## src/rtl/beat_phase_decoder.sv

```systemverilog
// Consumer of the one-hot four-beat bus. Decodes (beat, instruction class) into
// registered datapath strobes. Optional macro BEAT_CHECK_EN enables the sticky beat_err flag.
module beat_phase_decoder #(
  parameter int CNT_W = 16
) (
  input  logic             clk,
  input  logic             rst,
  input  logic [3:0]       t,
  input  logic [1:0]       op,
  output logic             ir_load,
  output logic             pc_inc,
  output logic             reg_rd,
  output logic             alu_en,
  output logic             pc_load,
  output logic             mem_rd,
  output logic             mem_wr,
  output logic             wb_en,
  output logic             instr_done,
  output logic [CNT_W-1:0] instr_cnt,
  output logic [1:0]       phase,
  output logic             beat_err
);

  typedef enum logic {SYNC, RUN} state_t;

  state_t     state_reg;
  logic [3:0] exp_reg;   // held at 4'b0001 while in SYNC, so one compare covers both states
  logic [1:0] op_reg;

  logic       accept;
  logic       mismatch;
  logic [1:0] idx;

  always_comb begin
    accept   = (t == exp_reg);
    mismatch = (state_reg == RUN) && !accept;
    unique case (exp_reg)
      4'b0010: idx = 2'd1;
      4'b0100: idx = 2'd2;
      4'b1000: idx = 2'd3;
      default: idx = 2'd0;
    endcase
  end

  always_ff @(posedge clk) begin
    if (rst) begin
      state_reg  <= SYNC;
      exp_reg    <= 4'b0001;
      op_reg     <= 2'b00;
      ir_load    <= 1'b0;
      pc_inc     <= 1'b0;
      reg_rd     <= 1'b0;
      alu_en     <= 1'b0;
      pc_load    <= 1'b0;
      mem_rd     <= 1'b0;
      mem_wr     <= 1'b0;
      wb_en      <= 1'b0;
      instr_done <= 1'b0;
      instr_cnt  <= '0;
      phase      <= 2'd0;
    end else begin
      ir_load    <= 1'b0;
      pc_inc     <= 1'b0;
      reg_rd     <= 1'b0;
      alu_en     <= 1'b0;
      pc_load    <= 1'b0;
      mem_rd     <= 1'b0;
      mem_wr     <= 1'b0;
      wb_en      <= 1'b0;
      instr_done <= 1'b0;
      if (accept) begin
        state_reg <= RUN;
        phase     <= idx;
        exp_reg   <= {exp_reg[2:0], exp_reg[3]};
        unique case (idx)
          2'd0: begin
            ir_load <= 1'b1;
            pc_inc  <= 1'b1;
          end
          2'd1: begin
            reg_rd <= 1'b1;
            op_reg <= op;
          end
          2'd2: begin
            if (op_reg == 2'b11) pc_load <= 1'b1;
            else                 alu_en  <= 1'b1;
          end
          default: begin
            instr_done <= 1'b1;
            instr_cnt  <= instr_cnt + {{(CNT_W-1){1'b0}}, 1'b1};
            unique case (op_reg)
              2'b00: wb_en <= 1'b1;
              2'b01: begin
                mem_rd <= 1'b1;
                wb_en  <= 1'b1;
              end
              2'b10: mem_wr <= 1'b1;
              default: ;
            endcase
          end
        endcase
      end else if (mismatch) begin
        // A bad beat (even 0001) is never accepted here; the next 0001 restarts.
        state_reg <= SYNC;
        exp_reg   <= 4'b0001;
        phase     <= 2'd0;
      end
    end
  end

`ifdef BEAT_CHECK_EN
  always_ff @(posedge clk) begin
    if (rst)           beat_err <= 1'b0;
    else if (mismatch) beat_err <= 1'b1;
  end
`else
  assign beat_err = 1'b0;
`endif

endmodule
```

## config.mk

```make
export PLATFORM = asap7
export DESIGN_NAME = beat_phase_decoder
export DESIGN_NICKNAME = d
export VERILOG_FILES = /design/src/rtl/beat_phase_decoder.sv
export SDC_FILE = /design/constraint.sdc
export NUM_CORES = 1
export LEC_CHECK = 0
export BUFFER_PORTS_ARGS = -buffer_cell BUFx2_ASAP7_75t_R
export CAP_MARGIN = 20
export CORE_ASPECT_RATIO = 0.75
export CORE_MARGIN = 1
export CORE_UTILIZATION = 45
export CORNER = WC
export CTS_CLUSTER_DIAMETER = 10
export CTS_CLUSTER_SIZE = 20
export DETAILED_ROUTE_END_ITERATION = 7
export MAX_ROUTING_LAYER = M5
export PLACE_DENSITY = 0.8
export SLEW_MARGIN = 20
export SYNTH_ARGS = -nofsm -noshare
export SYNTH_HDL_FRONTEND = slang
export SYNTH_SLANG_ARGS = --single-unit
export TNS_END_PERCENT = 100
```

## constraint.sdc

```tcl
# times in ps, capacitances in fF
create_clock -name clk -period 610 [get_ports clk]
set_input_delay 30.5 -clock clk [delete_from_list [all_inputs] [get_ports clk]]
set_output_delay 30.5 -clock clk [all_outputs]
set_load 1 [all_outputs]
```

; Word level (Yosys, flattened, before mapping)
; Cells that the tools add are included.
[classes]
n_mux = 15
reduce_logical = 12
eq_ne = 9
bitwise_logic = 3
add_sub_neg = 1
[op_table]
columns = cell, count
row1 = adder 16 x 1 -> 16 bit (second input constant), 1
row2 = 2-to-1 mux 1 bit, 10
row3 = 2-to-1 mux 4 bit, 2
row4 = == test 2 bit (second input constant), 3
row5 = case mux 2 bit (3 select lines), 1
row6 = OR reduction 3 bit, 2
row7 = OR reduction 5 bit, 1
row8 = == test 2 x 1 -> 1 bit (second input constant), 2
row9 = == test 4 x 2 -> 1 bit (second input constant), 1
row10 = == test 4 x 3 -> 1 bit (second input constant), 1
row11 = == test 4 bit, 1
row12 = == test 4 bit (second input constant), 1
row13 = logical NOT 2 bit, 2
row14 = 2-to-1 mux 2 bit, 2
row15 = AND reduction 2 bit, 2
row16 = OR reduction 2 bit, 2
row17 = NOT 1 bit, 3
row18 = nonzero test 2 bit, 1
row19 = logical AND 1 bit, 1
row20 = logical NOT 1 bit, 1
[word_totals]
out_inout_bits = 28
in_bits = 8
ff_bits = 33
word_cells = 53

; Depth between registers and ports, before layout
; Gate-level depths: netlist of run 1.
[logic_depth]
ltp_word = 6
ltp_mapped = 8
mapped_depth_nobuf = 6

; Least setup slack after synthesis of run 1
; No wires, ideal clock.
[synth_timing]
kind = flip-flop to flip-flop
startpoint = register exp_reg[0]
endpoint = register instr_cnt[6]
path_stages_with_launch = 8
t_arrival_ps = 427.0
period_less_slack_ps = 454.6
required_ps = 582.4
path_slack_ps = 155.4
cell_sequence = DFFHQNx1 > XNOR2x2 > OR4x1 > BUFx3 > OR5x1 > NAND2x1 > OA211x2 > BUFx2
[synth_via]
elab_chain_len = 6
elab_cells_between_ends = 11
[synth_lines]
columns = element, line_no
row1 = "start, declared", 27  ; logic [3:0] exp_reg;
row2 = "start signal, assigned", 74  ; exp_reg <= {exp_reg[2:0], exp_reg[3]};
row3 = "== test 4 bit, or another cell as far along", 37  ; unique case (exp_reg)
row4 = case mux 2 bit (3 select lines), 37
row5 = "== test 2 bit, or another cell as far along", 75  ; unique case (idx)
row6 = OR reduction 3 bit (no line), n/a
row7 = NOT 1 bit (no line), n/a
row8 = AND reduction 2 bit (no line) (*), n/a
row9 = "end signal, assigned", 90  ; instr_cnt <= instr_cnt + {{(CNT_W-1){1'b0}}, 1'b1};
row10 = "end, declared", 19  ; output logic [CNT_W-1:0] instr_cnt,
; Every way passes the cells marked *; elsewhere a longest branch is shown, timed or not.
; A chain may end at the register's enable or synchronous reset.

; Final worst setup path of run 1
[layout_timing]
startpoint = register exp_reg[0]
endpoint = register phase[0]
[layout_via]
elab_chain_len = 4
elab_cells_between_ends = 9
[layout_lines]
columns = element, line_no
row1 = branches (longest 4 deep; another with == test 4 bit), n/a
row2 = "end signal, assigned", 73  ; phase <= idx;
row3 = "end, declared", 20  ; output logic [1:0] phase,
; Several ways; the timed one is not identified.

==> results of run 1 <==
[power by group]
group / switching [W] / internal, W / total (W)
sequential: 0.000000236 / 0.0000503 / 0.0000507
combinational: 0.00000205 / 0.00000175 / 0.00000406
clock: 0.0000171 / 0.0000130 / 0.0000302
total: 0.0000194 / 0.0000651 / 0.0000849
[kinds of logic after synthesis]
group / synth area share (%)
buf+inv: 12.0
compound gates: 10.3
other cells: 0.196
xor+xnor: 7.45
flops: 43.1
simple gates: 26.9
[area by class of cell]
cell class | count | area share, %
tie cells | 1 | 0.169
multi-input cells | 92 | 38.4
clock buffers | 6 | 2.19
flip-flops and latches | 33 | 37.1
inverters | 33 | 5.73
well taps | 44 | 4.94
repair buffers | 39 | 11.0
clock inverters | 2 | 0.562
[Yosys cell counts (5+ instances only)]
cell type / count / share of area, %
OAI21x1: 7 / 3.7
DFFHQNx1: 33 / 43
OR3x1: 14 / 5.5
OR2x2: 7 / 2.7
INVx1: 32 / 6.3
OR4x1: 6 / 2.7
NAND2x1: 8 / 3.1
AND3x1: 11 / 4.3
XNOR2x2: 5 / 3.6
AND2x2: 6 / 2.4
BUFx2: 8 / 2.6
OA211x2: 6 / 3.1
[worst max-delay path: stages (launching register included)]
cell	delay, ps
DFFHQNx1	114
XNOR2x2	68
OR4x1	102
OR5x1	114
OA211x2	75
NOR2x1	16
[how the worst max path moves through the flow]
stage	cells past startpoint	from	endpoint
final	5	exp_reg[0]$_SDFFE_PP1P_	phase[0]$_SDFFE_PP0P_
after global routing	5	exp_reg[2]$_SDFFE_PP0P_	phase[0]$_SDFFE_PP0P_
after CTS	5	exp_reg[2]$_SDFFE_PP0P_	phase[0]$_SDFFE_PP0P_
after detailed placement	5	exp_reg[2]$_SDFFE_PP0P_	phase[0]$_SDFFE_PP0P_
after global placement	5	exp_reg[0]$_SDFFE_PP1P_	phase[0]$_SDFFE_PP0P_
after floorplan	7	exp_reg[0]$_SDFFE_PP1P_	instr_cnt[6]$_SDFFE_PP0P_
[metal layers]
| layer | wire length (um) | track usage, % | part of all wire [%] | up-vias |
|---|---|---|---|---|
| M7 | 0 | - | 0 | - |
| M6 | 0 | - | 0 | 0 |
| M5 | 12 | 1.81 | 3.5 | 0 |
| M4 | 31 | 3.03 | 9.0 | 22 |
| M3 | 147 | 9.70 | 42 | 67 |
| M2 | 154 | 12.9 | 45 | 743 |
| M1 | - | - | - | 613 |
[through the flow]
step	area (um2)	hold slack (ps)	setup WS (ps)	util [%]	power [W]
finish	26.0	23.5	98.9	53.9	0.0000849
detailed placement	24.9	71.7	106	51.8	0.0000566
global route	26.0	16.0	85.4	53.9	0.0000875
floorplan	22.3	25.5	155	-	0.0000558
global placement	24.9	71.2	113	51.8	0.0000566
CTS	25.9	2.04	99.0	53.8	0.0000855
==> impl_metrics.yaml, run 1 <==
run_status:
  status: "finished, final reports clean"
clock_tree:
  cts_tree: "done"
  clk_latency_ps: 76
  clockBufferDepth: 2
  cts_max_level: 2
  cts_resized: 0
  clk_pin_slew_ps: 51
  cts.hold.buffers_added: 3
  postCtsSetupBuffers: 0
  cts_buffers: 5
  root_buffer: "BUFx2"
  numClockSinks: 33
placed_design:
  place_inst: 238
  dp_hpwl_um: 261
  gp_congestion: 0.542
  port_buffers: 34
setup_path:
  r2r_cells: 5
  reg2reg_from: "exp_reg[0]$_SDFFE_PP1P_"
  worst-setup-path-type: "reg -> reg"
  reg2reg_to: "phase[0]$_SDFFE_PP0P_"
  arrival_ps: 566
  end_kind: "register"
  r2r_slack_ps: 99
  cp_data_required_time_ps: 665
  crit_fanout: 13
  start_kind: "register"
logic_synthesis:
  syn_avg_cell_area_um2: 0.129
  seq_area_frac_synth_pct: 43.1
  syn_nets: 181
  netlist_area_um2: 22.3
  ys_async_sr_fraction_pct: 0
  ys_warn_count: 1
  postSynthCellCount: 173
  yosysUniqueCellTypes: 29
  synthFlopType: "DFFHQNx1"
  ys_seq_elements: 33
grt:
  grt_first_pass_wirelength_um: 581
  grt_usage_pct: 7.23
  overflow: 0
  grt_max_degree: 20
  grt_pass1_vias: 1354
floorplan:
  chipHeight_um: 8.10
  dieArea_um2: 82.0
  num_io_pins: 36
  die_x_um: 10.1
  rows: 22
  core_area_um2: 48.1
  start_util_pct: 46.4
finish:
  layout_common_cells: "44 x BUFx2, 33 x DFFHQNx1, 32 x INVx1"
  instances_no_fill: 250
  num_antenna_cells: 0
  final_common_cell: "BUFx2"
  area_delta_synth_final_pct: 16.3
  seq_area_um2: 9.62
  n_fill_cell: 256
  multi_input_area_um2: 9.96
  drive_gt1_share_pct: 37.9
  largest_reg_flops: 16
  final_net_count: 213
timing:
  fmax_ghz: 1.96
  skew_ps: 7.39
  finalCritPeriodShare_pct: 83.8
  rsz0062_at_grt: "false"
  max_slew.worst_pin.slew_ps: 180
  fin_crit_ps: 511
  slew_violations: 0
  fin_setup_tns_ps: 0
  finalSetupViolations: 0
  slew_headroom_pct: 43.7
  hold_viol_final: 0
hold_path:
  min_path_type: "in -> reg"
  min_from: "op[0]"
  whs_path_depth: 3
  hold_path_end: "op_reg[0]$_SDFFE_PP0P_"
pwr:
  ir_drop_mv: 1.14
  power_density_nw_per_um2: 3270
  p_leak_nw: 354
drt:
  first_pass_iters: 4
  via_per_inst: 5.78
  num_vias: 1445
  routedWlPerCell_um: 1.38
  drtAntennaViolNets: 0
  drt-initial-drc-count: 19
  drc: 0
  drt_wl_total_um: 346
job:
  maxCapViolations: 0
Note: power is estimated with default switching activity, not from simulation.
==> run 2: changes to the inputs <==
--- a/config.mk
+++ b/config.mk
@@ -15,7 +15,7 @@
 export CTS_CLUSTER_SIZE = 20
 export DETAILED_ROUTE_END_ITERATION = 7
 export MAX_ROUTING_LAYER = M5
-export PLACE_DENSITY = 0.8
+export PLACE_DENSITY = 0.82
 export SLEW_MARGIN = 20
 export SYNTH_ARGS = -nofsm -noshare
 export SYNTH_HDL_FRONTEND = slang
==> constraint.sdc (replaced) <==
# times in ps, capacitances in fF
create_clock -name clk -period 410 [get_ports clk]
set_input_delay 20.5 -clock clk [delete_from_list [all_inputs] [get_ports clk]]
set_output_delay 20.5 -clock clk [all_outputs]
set_load 1 [all_outputs]
==> impl_metrics.yaml, run 2 (same netlist as run 1, synthesis figures left out) <==
setup_path:
  cp-startpoint: "exp_reg[0]$_SDFFE_PP1P_"
  slowest_delay_ps: 91
  worst-setup-path-type: "reg -> reg"
  path_cells: "XNOR2x2, OR4x1, BUFx3, OR5x1, NAND2x1, OA211x2"
  end_kind: "register"
  critical_path_buf_inv_count: 1
  crit_slowest_cell: "DFFHQNx1"
  reg2reg_from: "exp_reg[0]$_SDFFE_PP1P_"
  cp_data_required_time_ps: 465
  arrival_ps: 474
  crit_fanout: 9
  critPathTopFamily: "simple AND/OR/NAND/NOR gates"
  start_kind: "register"
placed_design:
  place_inst: 256
  gp_congestion: 0.541
  dp_hpwl_um: 282
  dpl_cell_area_um2: 26.3
  port_buffers: 34
hold_path:
  min_path_type: "in -> reg"
  min_from: "rst"
floorplan:
  core_area_um2: 48.1
  rows: 22
  start_util_pct: 46.4
  dieArea_um2: 82.0
  num_io_pins: 36
  die_x_um: 10.1
  chipHeight_um: 8.10
timing:
  skew_ps: 6.10
  max_slew.worst_pin.slew_ps: 82.8
  slew_headroom_pct: 74.1
  layout_setup_ws_ps: -8.90
  fmax_ghz: 2.39
  finalCritPeriodShare_pct: 102
  hold_viol_final: 0
  finalSetupViolations: 7
  rsz0062_at_grt: "true"
  fin_crit_ps: 419
  slew_violations: 0
finish:
  seq_area_um2: 9.62
  area_delta_synth_final_pct: 23.3
  final_common_cell: "BUFx2"
  n_fill_cell: 266
  layout_common_cells: "61 x BUFx2, 33 x DFFHQNx1, 32 x INVx1"
  final_net_count: 232
  instances_no_fill: 269
  multi_input_area_um2: 10.0
  drive_gt1_share_pct: 43.1
  fin_area_um2: 27.5
  largest_reg_flops: 16
  num_antenna_cells: 0
pwr:
  p_leak_nw: 389
  p_sw_share_pct: 23.1
  p_comb_share_pct: 5.3
  seq_power_share_pct: 59.2
  clkPwrFrac_pct: 35.5
  p_sw_w: 0.0000293
  p_int_w: 0.0000973
  ir_drop_mv: 1.72
  power_density_nw_per_um2: 4620
clock_tree:
  clockBufferDepth: 2
  numClockSinks: 33
  cts_buffers: 5
  clk_pin_slew_ps: 47
  clk_latency_ps: 76
  root_buffer: "BUFx2"
  cts_tree: "done"
  cts_max_level: 2
drt:
  routedWlPerCell_um: 1.33
  drc: 0
  via_per_inst: 5.74
  drt_wl_total_um: 358
  num_vias: 1544
  drt-initial-drc-count: 31
  first_pass_iters: 4
  drtAntennaViolNets: 0
grt:
  grt_pass1_vias: 1426
  grt_max_degree: 15
  overflow: 0
  grt_first_pass_wirelength_um: 593
  grt_usage_pct: 7.42
run_status:
  status: "finished, violations left"
  failed_checks: "negative setup slack"
job:
  maxCapViolations: 0
-- run 2: per-stage QoR --
stage	TNS (ps)	worst slack (ps)	power [W]	util [%]	hold slack, ps
after floorplan	-180	-36.3	0.0000828	-	15.5
after global placement	0	8.14	0.0000846	54.8	60.9
after detailed placement	-0.489	-0.489	0.0000847	54.8	61.1
after CTS	-24.8	-6.42	0.000128	57.0	6.85
after global routing	-92.8	-14.6	0.000130	57.2	5.48
final	-27.3	-8.90	0.000127	57.2	8.59
-- run 2: worst reg2reg max path, stage by stage (launching register included) --
cell      delay [ps]
DFFHQNx1          91
XNOR2x2           59
OR4x1             67
BUFx3             47
OR5x1             78
NAND2x1           19
OA211x2           39
-- run 2: power groups by stage --
stage,registers (W),logic [W],clock network [W]
after floorplan,0.0000785,0.00000430,0
after global placement,0.0000785,0.00000615,0
after detailed placement,0.0000785,0.00000619,0
after CTS,0.0000752,0.00000675,0.0000456
after global routing,0.0000752,0.00000706,0.0000481
final,0.0000752,0.00000673,0.0000451
-- run 2: layout make-up --
cell class,count,area share (%)
multi-input combinational,92,36.5
sequential,33,35.0
timing repair buffer,58,15.7
inverter,33,5.41
tap,44,4.66
clock buffer,6,2.07
clock inverter,2,0.530
tie,1,0.159
-- run 2: worst paths after layout --
check	endpoint	slack (ps)	cells after the start
setup / recovery	instr_cnt[6]$_SDFFE_PP0P_	-9	6
hold / removal	state_reg$_SDFFE_PP0P_	9	4
setup reg to reg	instr_cnt[6]$_SDFFE_PP0P_	-9	6
hold reg to reg	mem_wr$_SDFF_PP0_	99	1
-- run 2: metal layers --
| layer | GRT usage [%] | wire [um] | vias to the layer above | share of wire, % |
|---|---|---|---|---|
| M6 | - | 0 | 0 | 0 |
| M3 | 9.70 | 151 | 80 | 42 |
| M1 | - | - | 651 | - |
| M4 | 2.98 | 37 | 21 | 10 |
| M5 | 1.97 | 12 | 0 | 3.4 |
| M7 | - | 0 | - | 0 |
| M2 | 13.6 | 156 | 792 | 44 |
-- run 2: what timing repair did --
| item | CTS | global route |
|---|---|---|
| endpoints found under the hold margin | 8 | 0 |
| hold buffers | 4 | 0 |
| endpoints found under the setup margin | 12 | 9 |
| pin swaps | 1 | 0 |
| setup buffers | 0 | 1 |
| gates resized for setup | 1 | 0 |
==> run 3: changes to the inputs <==
--- a/config.mk
+++ b/config.mk
@@ -7,15 +7,17 @@
 export LEC_CHECK = 0
 export BUFFER_PORTS_ARGS = -buffer_cell BUFx2_ASAP7_75t_R
 export CAP_MARGIN = 20
+export CELL_PAD_IN_SITES_DETAIL_PLACEMENT = 1
+export CELL_PAD_IN_SITES_GLOBAL_PLACEMENT = 1
 export CORE_ASPECT_RATIO = 0.75
 export CORE_MARGIN = 1
-export CORE_UTILIZATION = 45
+export CORE_UTILIZATION = 38
 export CORNER = WC
 export CTS_CLUSTER_DIAMETER = 10
 export CTS_CLUSTER_SIZE = 20
 export DETAILED_ROUTE_END_ITERATION = 7
 export MAX_ROUTING_LAYER = M5
-export PLACE_DENSITY = 0.82
+export PLACE_DENSITY = 0.87
 export SLEW_MARGIN = 20
 export SYNTH_ARGS = -nofsm -noshare
 export SYNTH_HDL_FRONTEND = slang
==> impl_metrics.yaml, run 3 (same netlist as run 1, synthesis figures left out) <==
pwr:
  ir_drop_mv: 1.85
  p_comb_share_pct: 4.4
  finalPower_w: 0.000153
  power_density_nw_per_um2: 5400
  p_int_w: 0.000123
  p_sw_w: 0.0000300
  p_leak_nw: 410
  clkPwrFrac_pct: 46.5
  p_sw_share_pct: 19.6
  seq_power_share_pct: 49.1
placed_design:
  pre_cts_slack_ps: -4.61
  dp_hpwl_um: 309
  dpl_cell_area_um2: 26.5
  gp_congestion: 0.530
  place_inst: 260
  port_buffers: 34
timing:
  hold_viol_final: 0
  skew_ps: 6.73
  finalSetupViolations: 8
  slew_headroom_pct: 68.8
  max_slew.worst_pin.slew_ps: 100
  rsz0062_at_grt: "true"
  fmax_ghz: 2.38
  finalCritPeriodShare_pct: 102
  fin_crit_ps: 419
  slew_violations: 0
  layout_setup_ws_ps: -9.38
drt:
  wl_m3_um: 175
  routedWlPerCell_um: 1.47
  wl_m4_um: 23
  first_pass_iters: 4
  drt-initial-drc-count: 49
  drt-m2-wl_um: 185
  drtAntennaViolNets: 0
  drc: 0
  num_vias: 1544
  via_per_inst: 5.66
  drt_wl_total_um: 400
finish:
  drive_gt1_share_pct: 44.0
  area_delta_synth_final_pct: 27.1
  num_antenna_cells: 0
  instances_no_fill: 273
  fin_area_um2: 28.3
  final_net_count: 232
  layout_common_cells: "58 x BUFx2, 33 x DFFHQNx1, 32 x INVx1"
  largest_reg_flops: 16
  finish.utilization_pct: 49.7
  final_common_cell: "BUFx2"
clock_tree:
  cts_max_level: 2
  clk_latency_ps: 77
  numClockSinks: 33
  clk_pin_slew_ps: 50
  root_buffer: "BUFx2"
  cts_buffers: 5
  cts_tree: "done"
  clockBufferDepth: 2
job:
  maxCapViolations: 0
setup_path:
  slowest_delay_ps: 92
  path_cells: "XNOR2x2, OR4x1, BUFx3, OR5x1, NAND2x1, OA211x2"
  crit_fanout: 9
  worst-setup-path-type: "reg -> reg"
  arrival_ps: 476
  cp_data_required_time_ps: 467
  end_kind: "register"
  crit_slowest_cell: "DFFHQNx1"
  start_kind: "register"
grt:
  overflow: 0
  grt_first_pass_wirelength_um: 665
  grt_pass1_vias: 1510
  grt_max_degree: 19
  grt_usage_pct: 7.19
floorplan:
  die_x_um: 10.8
  rows: 24
  dieArea_um2: 93.7
  start_util_pct: 39.1
  core_area_um2: 57.0
  chipHeight_um: 8.64
  num_io_pins: 36
hold_path:
  min_path_type: "in -> reg"
run_status:
  status: "finished, violations left"
  failed_checks: "negative setup slack"
-- run 3: what timing repair did --
action	4_1_cts	5_1_grt
gates resized for setup	3	4
hold buffers	4	0
hold endpoints to repair	8	0
endpoints found under the setup margin	13	19
pin swaps	1	0
setup buffers	1	0
-- run 3: worst paths after layout --
check / start / end / slack (ps) / depth (start not counted)
setup / recovery: exp_reg[0]$_SDFFE_PP1P_ / instr_cnt[6]$_SDFFE_PP0P_ / -9 / 6
hold reg to reg: instr_cnt[15]$_SDFFE_PP0P_ / instr_cnt[15]$_SDFFE_PP0P_ / 104 / 2
hold / removal: rst / state_reg$_SDFFE_PP0P_ / 4 / 4
setup reg to reg: exp_reg[0]$_SDFFE_PP1P_ / instr_cnt[6]$_SDFFE_PP0P_ / -9 / 6
-- run 3: critical path: cells and delay by family, from the launching register on --
kind	cells	cell delay, ps
AND/OR/NAND/NOR	3	162
AO/OA/AOI/OAI	1	39
XOR/XNOR	1	59
flip-flops	1	92
buffers and inverters	1	47
-- run 3: per-stage QoR --
step / hold slack (ps) / setup TNS, ps
floorplan: 15.5 / -180
global placement: 60.5 / 0
detailed placement: 60.4 / -8.46
CTS: 2.21 / -42.3
global route: -0.162 / -154
finish: 4.32 / -43.4
-- run 3: power by group through the flow --
| stage | Combinational (W) | Clock, W | Sequential, W |
|---|---|---|---|
| detailed placement | 0.00000621 | 0 | 0.0000785 |
| global placement | 0.00000618 | 0 | 0.0000785 |
| global route | 0.00000715 | 0.0000747 | 0.0000752 |
| finish | 0.00000680 | 0.0000711 | 0.0000752 |
| floorplan | 0.00000430 | 0 | 0.0000785 |
| CTS | 0.00000682 | 0.0000720 | 0.0000752 |
-- run 3: area by class of cell --
class | instances | area, um2
tie | 1 | 0.0437
tap | 48 | 1.40
multi-input combinational | 92 | 10.2
inverter | 33 | 1.49
clock buffer | 8 | 1.21
sequential | 33 | 9.62
fill | 414 | 28.7
timing repair buffer | 58 | 4.42
-- run 3: metal layers --
layer / share of wire [%] / up-vias / global-route usage, %
M1: - / 649 / -
M2: 46 / 816 / 13.0
M3: 44 / 58 / 9.94
M4: 5.8 / 21 / 2.15
M5: 4.0 / 0 / 2.01
M6: 0 / 0 / -
M7: 0 / - / -
